**config.mk**
```make
export PLATFORM = asap7
export DESIGN_NAME = alu_issue_flat
export DESIGN_NICKNAME = d
export VERILOG_FILES = /design/src/rtl/alu_pkg.sv /design/src/rtl/alu_issue_if.sv /design/src/rtl/alu_resp_fifo.sv /design/src/rtl/alu_issue.sv /design/src/flat_wrapper.sv
export SDC_FILE = /design/constraint.sdc
export NUM_CORES = 1
export LEC_CHECK = 0
export BUFFER_PORTS_ARGS = -buffer_cell BUFx4_ASAP7_75t_R
export CAP_MARGIN = 20
export CORE_MARGIN = 1
export CORE_UTILIZATION = 50
export CORNER = BC
export DETAILED_ROUTE_END_ITERATION = 8
export GPL_TIMING_DRIVEN = 0
export PLACE_DENSITY = 0.79
export RECOVER_POWER = 25
export SYNTH_ARGS = -nofsm -noshare
export SYNTH_HDL_FRONTEND = slang
export SYNTH_SLANG_ARGS = --single-unit
```
**constraint.sdc**
```tcl
# times in ps, capacitances in fF
create_clock -name clk -period 220 [get_ports clk]
set_clock_uncertainty 15 [all_clocks]
set_input_delay 22 -clock clk [delete_from_list [all_inputs] [get_ports clk]]
set_output_delay 22 -clock clk [all_outputs]
set_load 0.5 [all_outputs]
```
**src/rtl/alu_pkg.sv**
```systemverilog
// Shared types and constants for the ALU issue/response slice.
package alu_pkg;

    localparam int ALU_WIDTH   = 32;
    localparam int ALU_LATENCY = 4;
    localparam int ALU_DEPTH   = 4;

    localparam logic OP_MULT = 1'b0;
    localparam logic OP_ADD  = 1'b1;

    typedef struct packed {
        logic                 op;
        logic [ALU_WIDTH-1:0] data;
    } alu_resp_t;

    typedef struct packed {
        logic valid;
        logic op;
    } alu_tag_t;

endpackage

```
**src/rtl/alu_issue_if.sv**
```systemverilog
// Request, ALU-side and response signals of the issue stage.
interface alu_issue_if #(parameter int WIDTH = 32);

    logic             req_valid;
    logic             req_ready;
    logic [WIDTH-1:0] req_in0;
    logic [WIDTH-1:0] req_in1;
    logic             req_op;

    logic [WIDTH-1:0] alu_in0;
    logic [WIDTH-1:0] alu_in1;
    logic             alu_opsel;
    logic [WIDTH-1:0] alu_out;

    logic             resp_valid;
    logic             resp_ready;
    logic [WIDTH-1:0] resp_data;
    logic             resp_op;

    modport slave (
        input  req_valid, req_in0, req_in1, req_op, alu_out, resp_ready,
        output req_ready, alu_in0, alu_in1, alu_opsel, resp_valid, resp_data, resp_op
    );

    modport master (
        output req_valid, req_in0, req_in1, req_op, alu_out, resp_ready,
        input  req_ready, alu_in0, alu_in1, alu_opsel, resp_valid, resp_data, resp_op
    );

endinterface

```
**src/rtl/alu_resp_fifo.sv**
```systemverilog
// Synchronous circular FIFO; head is presented combinationally, zero when empty.
module alu_resp_fifo #(
    parameter int DEPTH = 4,
    parameter int WIDTH = 33
) (
    input  logic             clk,
    input  logic             reset,
    input  logic             push,
    input  logic [WIDTH-1:0] push_data,
    input  logic             pop,
    output logic [WIDTH-1:0] head_data,
    output logic             full,
    output logic             empty
);

    localparam int PW = (DEPTH > 1) ? $clog2(DEPTH) : 1;
    localparam int CW = $clog2(DEPTH + 1);

    logic [WIDTH-1:0] mem [DEPTH];
    logic [PW-1:0]    wr_ptr;
    logic [PW-1:0]    rd_ptr;
    logic [CW-1:0]    count;
    logic             do_pop;

    function automatic logic [PW-1:0] next_ptr(input logic [PW-1:0] p);
        return (p == PW'(DEPTH - 1)) ? '0 : p + PW'(1);
    endfunction

    assign full      = (count == CW'(DEPTH));
    assign empty     = (count == '0);
    assign do_pop    = pop & ~empty;
    assign head_data = empty ? '0 : mem[rd_ptr];

    always_ff @(posedge clk) begin
        if (reset) begin
            wr_ptr <= '0;
            rd_ptr <= '0;
            count  <= '0;
        end else begin
            if (push)   wr_ptr <= next_ptr(wr_ptr);
            if (do_pop) rd_ptr <= next_ptr(rd_ptr);
            if (push && !do_pop)      count <= count + CW'(1);
            else if (do_pop && !push) count <= count - CW'(1);
        end
    end

    // NOTE: storage is deliberately not reset; the empty flag masks stale
    // contents, so only pointers and count need a reset value.
    always_ff @(posedge clk) begin
        if (push) mem[wr_ptr] <= push_data;
    end

endmodule

```
**src/rtl/alu_issue.sv**
```systemverilog
// Issue stage for a fixed-latency add/mult ALU: operand drive, tag pipeline,
// credit counter and in-order response FIFO.
module alu_issue
    import alu_pkg::*;
#(
    parameter int WIDTH   = ALU_WIDTH,
    parameter int LATENCY = ALU_LATENCY,
    parameter int DEPTH   = ALU_DEPTH
) (
    input logic        clk,
    input logic        reset,
    alu_issue_if.slave bus
);

    localparam int CW = $clog2(DEPTH + 1);

    logic          fire;
    logic          pop;
    logic [CW-1:0] outstanding;
    logic [CW-1:0] outstanding_d;
    alu_tag_t      tag_q [LATENCY];
    alu_tag_t      tag_last;
    alu_resp_t     push_entry;
    alu_resp_t     head_entry;
    logic          fifo_full;
    logic          fifo_empty;

    // Ready depends only on the credit register, never on req_valid/resp_ready.
    assign bus.req_ready = (outstanding < CW'(DEPTH));
    assign fire          = bus.req_valid & bus.req_ready;
    assign pop           = bus.resp_valid & bus.resp_ready;

    assign bus.alu_in0 = fire ? bus.req_in0 : '0;
    assign bus.alu_in1 = fire ? bus.req_in1 : '0;

    assign tag_last      = tag_q[LATENCY-1];
    assign bus.alu_opsel = tag_last.valid & tag_last.op;

    // NOTE: sequential state uses non-blocking assignments so every stage
    // shifts from its pre-edge value, independent of statement order.
    always_ff @(posedge clk) begin
        if (reset) begin
            for (int i = 0; i < LATENCY; i++) tag_q[i] <= '0;
        end else begin
            tag_q[0] <= '{valid: fire, op: bus.req_op};
            for (int i = 1; i < LATENCY; i++) tag_q[i] <= tag_q[i-1];
        end
    end

    // NOTE: default assigned first so no path through this block leaves
    // outstanding_d unassigned and infers a latch.
    always_comb begin
        outstanding_d = outstanding;
        if (fire && !pop)      outstanding_d = outstanding + CW'(1);
        else if (pop && !fire) outstanding_d = outstanding - CW'(1);
    end

    always_ff @(posedge clk) begin
        if (reset) outstanding <= '0;
        else       outstanding <= outstanding_d;
    end

    assign push_entry = '{op: tag_last.op, data: bus.alu_out};

    alu_resp_fifo #(
        .DEPTH (DEPTH),
        .WIDTH ($bits(alu_resp_t))
    ) u_resp_fifo (
        .clk       (clk),
        .reset     (reset),
        .push      (tag_last.valid),
        .push_data (push_entry),
        .pop       (pop),
        .head_data (head_entry),
        .full      (fifo_full),
        .empty     (fifo_empty)
    );

    assign bus.resp_valid = ~fifo_empty;
    assign bus.resp_data  = head_entry.data;
    assign bus.resp_op    = head_entry.op;

    // Credits guarantee a result always has a slot unless the head leaves too.
    push_into_full: assert property (@(posedge clk) disable iff (reset)
        !(tag_last.valid && fifo_full && !pop));

endmodule

```
**src/flat_wrapper.sv**
```systemverilog
// flat-port wrapper written by rule: the top's interface ports become plain ports
module alu_issue_flat import alu_pkg::*;
#(
    parameter int WIDTH   = ALU_WIDTH,
    parameter int LATENCY = ALU_LATENCY,
    parameter int DEPTH   = ALU_DEPTH
)
  (clk, reset, bus_req_valid, bus_req_in0, bus_req_in1, bus_req_op, bus_alu_out, bus_resp_ready, bus_req_ready, bus_alu_in0, bus_alu_in1, bus_alu_opsel, bus_resp_valid, bus_resp_data, bus_resp_op);
  alu_issue_if #(.WIDTH(WIDTH)) bus_i ();
  input logic clk;
  input logic reset;
  input wire logic [$bits(bus_i.req_valid)-1:0] bus_req_valid;
  input wire logic [$bits(bus_i.req_in0)-1:0] bus_req_in0;
  input wire logic [$bits(bus_i.req_in1)-1:0] bus_req_in1;
  input wire logic [$bits(bus_i.req_op)-1:0] bus_req_op;
  input wire logic [$bits(bus_i.alu_out)-1:0] bus_alu_out;
  input wire logic [$bits(bus_i.resp_ready)-1:0] bus_resp_ready;
  output wire logic [$bits(bus_i.req_ready)-1:0] bus_req_ready;
  output wire logic [$bits(bus_i.alu_in0)-1:0] bus_alu_in0;
  output wire logic [$bits(bus_i.alu_in1)-1:0] bus_alu_in1;
  output wire logic [$bits(bus_i.alu_opsel)-1:0] bus_alu_opsel;
  output wire logic [$bits(bus_i.resp_valid)-1:0] bus_resp_valid;
  output wire logic [$bits(bus_i.resp_data)-1:0] bus_resp_data;
  output wire logic [$bits(bus_i.resp_op)-1:0] bus_resp_op;
  assign bus_i.req_valid = bus_req_valid;
  assign bus_i.req_in0 = bus_req_in0;
  assign bus_i.req_in1 = bus_req_in1;
  assign bus_i.req_op = bus_req_op;
  assign bus_i.alu_out = bus_alu_out;
  assign bus_i.resp_ready = bus_resp_ready;
  assign bus_req_ready = bus_i.req_ready;
  assign bus_alu_in0 = bus_i.alu_in0;
  assign bus_alu_in1 = bus_i.alu_in1;
  assign bus_alu_opsel = bus_i.alu_opsel;
  assign bus_resp_valid = bus_i.resp_valid;
  assign bus_resp_data = bus_i.resp_data;
  assign bus_resp_op = bus_i.resp_op;
  alu_issue #(.WIDTH(WIDTH), .LATENCY(LATENCY), .DEPTH(DEPTH)) u_core (.clk(clk), .reset(reset), .bus(bus_i));
endmodule
```
==> results.md <==
- Including well taps, the total number of placed cells is 1159.
- The setup TNS is -1291 ps.
- The die outline width is 16.6 um.
- In this run the critical register-to-register path is launched from u_core.outstanding[2]$_SDFFE_PP0P_.
- The number of cells on the worst hold path is 5.
- The worst pin sits at a relative slew slack of 84.7%.
- Ranked by total cell area, the synthesized netlist is headed by DFFHQNx1 (42%), NOR2x1 (11%), AO21x1 (11%).
- In this design, the stage delay of the slowest critical-path cell is 39 ps.
- Wires add up to 2.78 mm.
- Summed over all cells, the static leakage comes to 116 nW.
- The register-to-register path setup slack is -5 ps.
- Relative to the synthesized area, the layout overhead comes to 44.7%.
- The global-route wire length before repair is 4.16 mm.
- TritonCTS built the clock tree.
- The number of hold violations in the final report was 0.
- The post-route clock period utilization is 116%.
- The largest family of logic cells by synthesized area is simple AND/OR/NAND/NOR gates.
- The number of buffers and inverters on the critical path is 4.
- By startpoint and endpoint, the worst setup path is classified as flop to primary output.
- The count of pins over their slew limit is 0.
- The worst-path maximum fanout is 7.
- The post-route netlist has 48.5% of its cells at a drive strength greater than 1.
- The cell area that synthesis handed to floorplanning was 106 sq um.
- The global-route total usage across every layer is 11.6%.
- The estimated wirelength of the detail-placed design is 1.81 mm.
- Across all layers, the routed design uses 9183 vias.
- The critical path ends at bus_resp_data[26].
- The required time of the critical path is 183 ps.
- The first-pass iteration count of the detailed router is 4.
- Setup repair after global routing could not meet its margin everywhere.
- Setup violations remaining at the end of the flow were counted as 65.
- The post-synthesis cell type with the largest combined area is DFFHQNx1.
- In this run the deepest clock path goes through 2 buffers.
- The tree built by TritonCTS fans out to 152 sinks.
- In this run the power density over the cells is 20700 nW/um^2.
- The initial DRC count is 187.
- The number of instances in the synthesized netlist is 854.
- Traced cell by cell, the critical path runs through BUFx6f > BUFx12f > BUFx12f > NAND2x2 > OA211x2 > OA21x2 > BUFx6f.
- The number of max-cap violations is 0.
- The capturing element type of the critical path is a primary output.
- The final reports fail on negative setup slack.
- The post-route worst setup slack is -36.0 ps.
- The routability congestion estimate from global placement is 0.601.
- Based on the critical path, the design can be clocked at up to 3910 MHz.
- Sequential cells were found to cover 41.6% of the synthesized design area.
- The effective utilization at floorplan is 51.2%.
- The number of standard-cell rows in the floorplan is 53.
- After detailed routing, the number of vias per cell comes to 6.75.
- The number of buffers inserted by port buffering is 199.
- The number of DRC violations after detailed routing is 0.
- The number of levels in the clock H-tree is 4.
- The transition at the pin with the smallest max-transition slack is 48.9 ps.
- Dividing the detail-routed wire length by the instance count gives 2.04 um.
- The category of cells accounting for the largest share of critical-path delay is buffers and inverters.
- The number of nets in the synthesized netlist is 956.
- The data arrival time of the critical path is 219 ps.
- The root buffer cell chosen for the clock tree is BUFx4.
- The run finished, with violations left.
- The number of placed I/O pins is 201.
- The post-synthesis register bit count is 152.
- Summing the areas of all compound-gate instances in the mapped netlist gives 22.9% of the synthesized area.
- The count of warnings emitted by yosys is 1.
- Before CTS, the worst setup slack after placement is -9.06 ps.
- The total number of cells along the worst setup path is 7.
- Entering global routing, the biggest net connects 17 pins.
- The net count of the finished layout is 1344.
- STA classifies the critical path startpoint as a flop.
- The detail route stage leaves a number of antenna-violating nets equal to 0.
- For the worst flop-to-flop path, the logic depth is 11.
- The number of standard cells in the final layout excluding fillers is 1361.
- The endpoint identified for the worst register-to-register timing path is u_core.outstanding[2]$_SDFFE_PP0P_.
- Dividing the synthesized area by the synthesized cell count gives 0.125 sq um.
- The count of antenna diodes in the layout is 0.
- The via count of the first global-routing pass was 8491.
- The share of synthesized area in the top cell type comes to 41.6%.
- The clock slew seen by the registers of the worst setup and hold paths is 12 ps.
- The area share of fa/ha/maj cells after synthesis is 0.192%.
- The area enclosed by the die boundary is 275 sq um.
- The number of different library cells used by synthesis comes to 27.
- For the finished layout, the period the worst path requires is 256 ps.
- Clock latency on the worst-skew pair, taken at its later pin, is 62 ps.
- Among all stages on the critical path, the largest delay is contributed by DFFHQNx1.
- The xor/xnor cell area share of the yosys netlist is 0.603%.
- The worst hold path belongs to the class primary input to flop.
- The total overflow left after global routing is 0.
- The floorplan step set the die height to 16.6 um.
- The area share of and/or/nand/nor cells after synthesis is 25.0%.
- In this run the cell area measured after placement is 130 sq um.
- The total area inside the core boundary comes to 208 sq um.
- Across the VDD grid, the largest voltage drop is 9.40 mV.
- The number of CTS-inserted buffers is 17.
- The summed area of non-filler cells in the final layout is 154 sq um.
[metal layers]
layer	wire [um]	GRT usage, %
M7	0	0
M6	0	0
M5	135	3.93
M4	293	3.62
M3	1360	23.2
M2	990	25.9
[layout by cell type (no fill, tap or decap), drive strengths merged]
| cell type | count |
|---|---|
| AND4 | 2 |
| AND3 | 74 |
| XNOR2 | 3 |
| OA211 | 66 |
| XOR2 | 1 |
| NAND3 | 1 |
| OR4 | 1 |
| BUF | 467 |
| NOR2 | 137 |
| INV | 86 |
| OA21 | 40 |
| NAND2 | 73 |
| FA | 1 |
| AOI21 | 4 |
| AND2 | 6 |
| DFFHQN | 152 |
| OAI21 | 7 |
| OR3 | 5 |
| AO21 | 129 |
[layout make-up]
type	instances	area, sq um
inverter	81	3.59
timing repair buffer	369	35.4
clock buffer	27	5.64
sequential	152	44.4
tap	106	3.09
multi-input combinational	550	52.7
fill	977	53.9
clock inverter	5	0.452
buffer	71	8.69
[logic make-up after synthesis]
kind of cell	Yosys count
AOI/OAI and AO/OA	246
xor gates and xnor gates	4
adders and majority gates	1
buffers and inverters	152
DFF	152
and+or+nand+nor	299
[worst min-delay path by stage]
stage,slack (ps),from,to
6_report,2,bus_resp_ready,u_core.u_resp_fifo.count[1]$_SDFFE_PP0P_
5_1_grt,1,bus_alu_out[3],u_core.u_resp_fifo.mem[0][3]$_DFFE_PP_
4_1_cts,1,bus_resp_ready,u_core.u_resp_fifo.count[1]$_SDFFE_PP0P_
3_5_place_dp,18,u_core.tag_q[1][1]$_SDFF_PP0_,u_core.tag_q[2][1]$_SDFF_PP0_
3_3_place_gp,18,u_core.tag_q[0][0]$_SDFF_PP0_,u_core.tag_q[1][0]$_SDFF_PP0_
2_1_floorplan,10,bus_req_op,u_core.tag_q[0][0]$_SDFF_PP0_
[cells in the mapped netlist, drive strengths merged]
cell type	count
AND2	6
XNOR2	3
NAND3	1
OR4	1
NAND2	73
AND3	74
NOR2	137
AO21	129
XOR2	1
OA211	66
OR3	5
FA	1
AND4	2
BUF	71
DFFHQN	152
OAI21	7
OA21	40
AOI21	4
INV	81
[power by group]
group / total [mW] / internal (mW) / switching (mW)
sequential: 1.29 / 1.21 / 0.0820
combinational: 0.747 / 0.495 / 0.253
clock: 1.15 / 0.729 / 0.424
total: 3.19 / 2.43 / 0.759
[what timing repair did]
action / in CTS / in global routing
pin swaps: 5 / 35
hold buffers: 140 / 0
endpoints found under the hold margin: 148 / 0
endpoints found under the setup margin: 90 / 90
resized for setup: 61 / 128
gates cloned: 3 / 9
setup buffers: 9 / 10
[state kept, by name (all words and copies together) (netlist names), named ones only]
signal and count:
u_core.u_resp_fifo.mem 132, u_core.tag_q 8, u_core.u_resp_fifo.wr_ptr 2, u_core.u_resp_fifo.count 3, u_core.u_resp_fifo.rd_ptr 2, u_core.outstanding 3
[per-stage QoR]
step	hold WS, ps	total power [mW]	util, %
6_report	2.04	3.19	74.1
5_1_grt	1.22	3.26	74.1
4_1_cts	1.25	3.11	71.6
3_5_place_dp	18.1	1.91	62.5
3_3_place_gp	17.9	1.90	62.5
2_1_floorplan	9.96	1.71	-
[worst reg2reg max path: stages, from the launching register on]
cell	delay, ps
DFFHQNx2	48
BUFx2	19
BUFx6f	15
BUFx6f	14
NAND2x2	10
AOI21x1	10
INVx1	13
FAx1	22
INVx1	15
OAI21x1	9
NAND2x1	10
AND3x1	19
No activity file was read; power rests on OpenSTA's default activity.
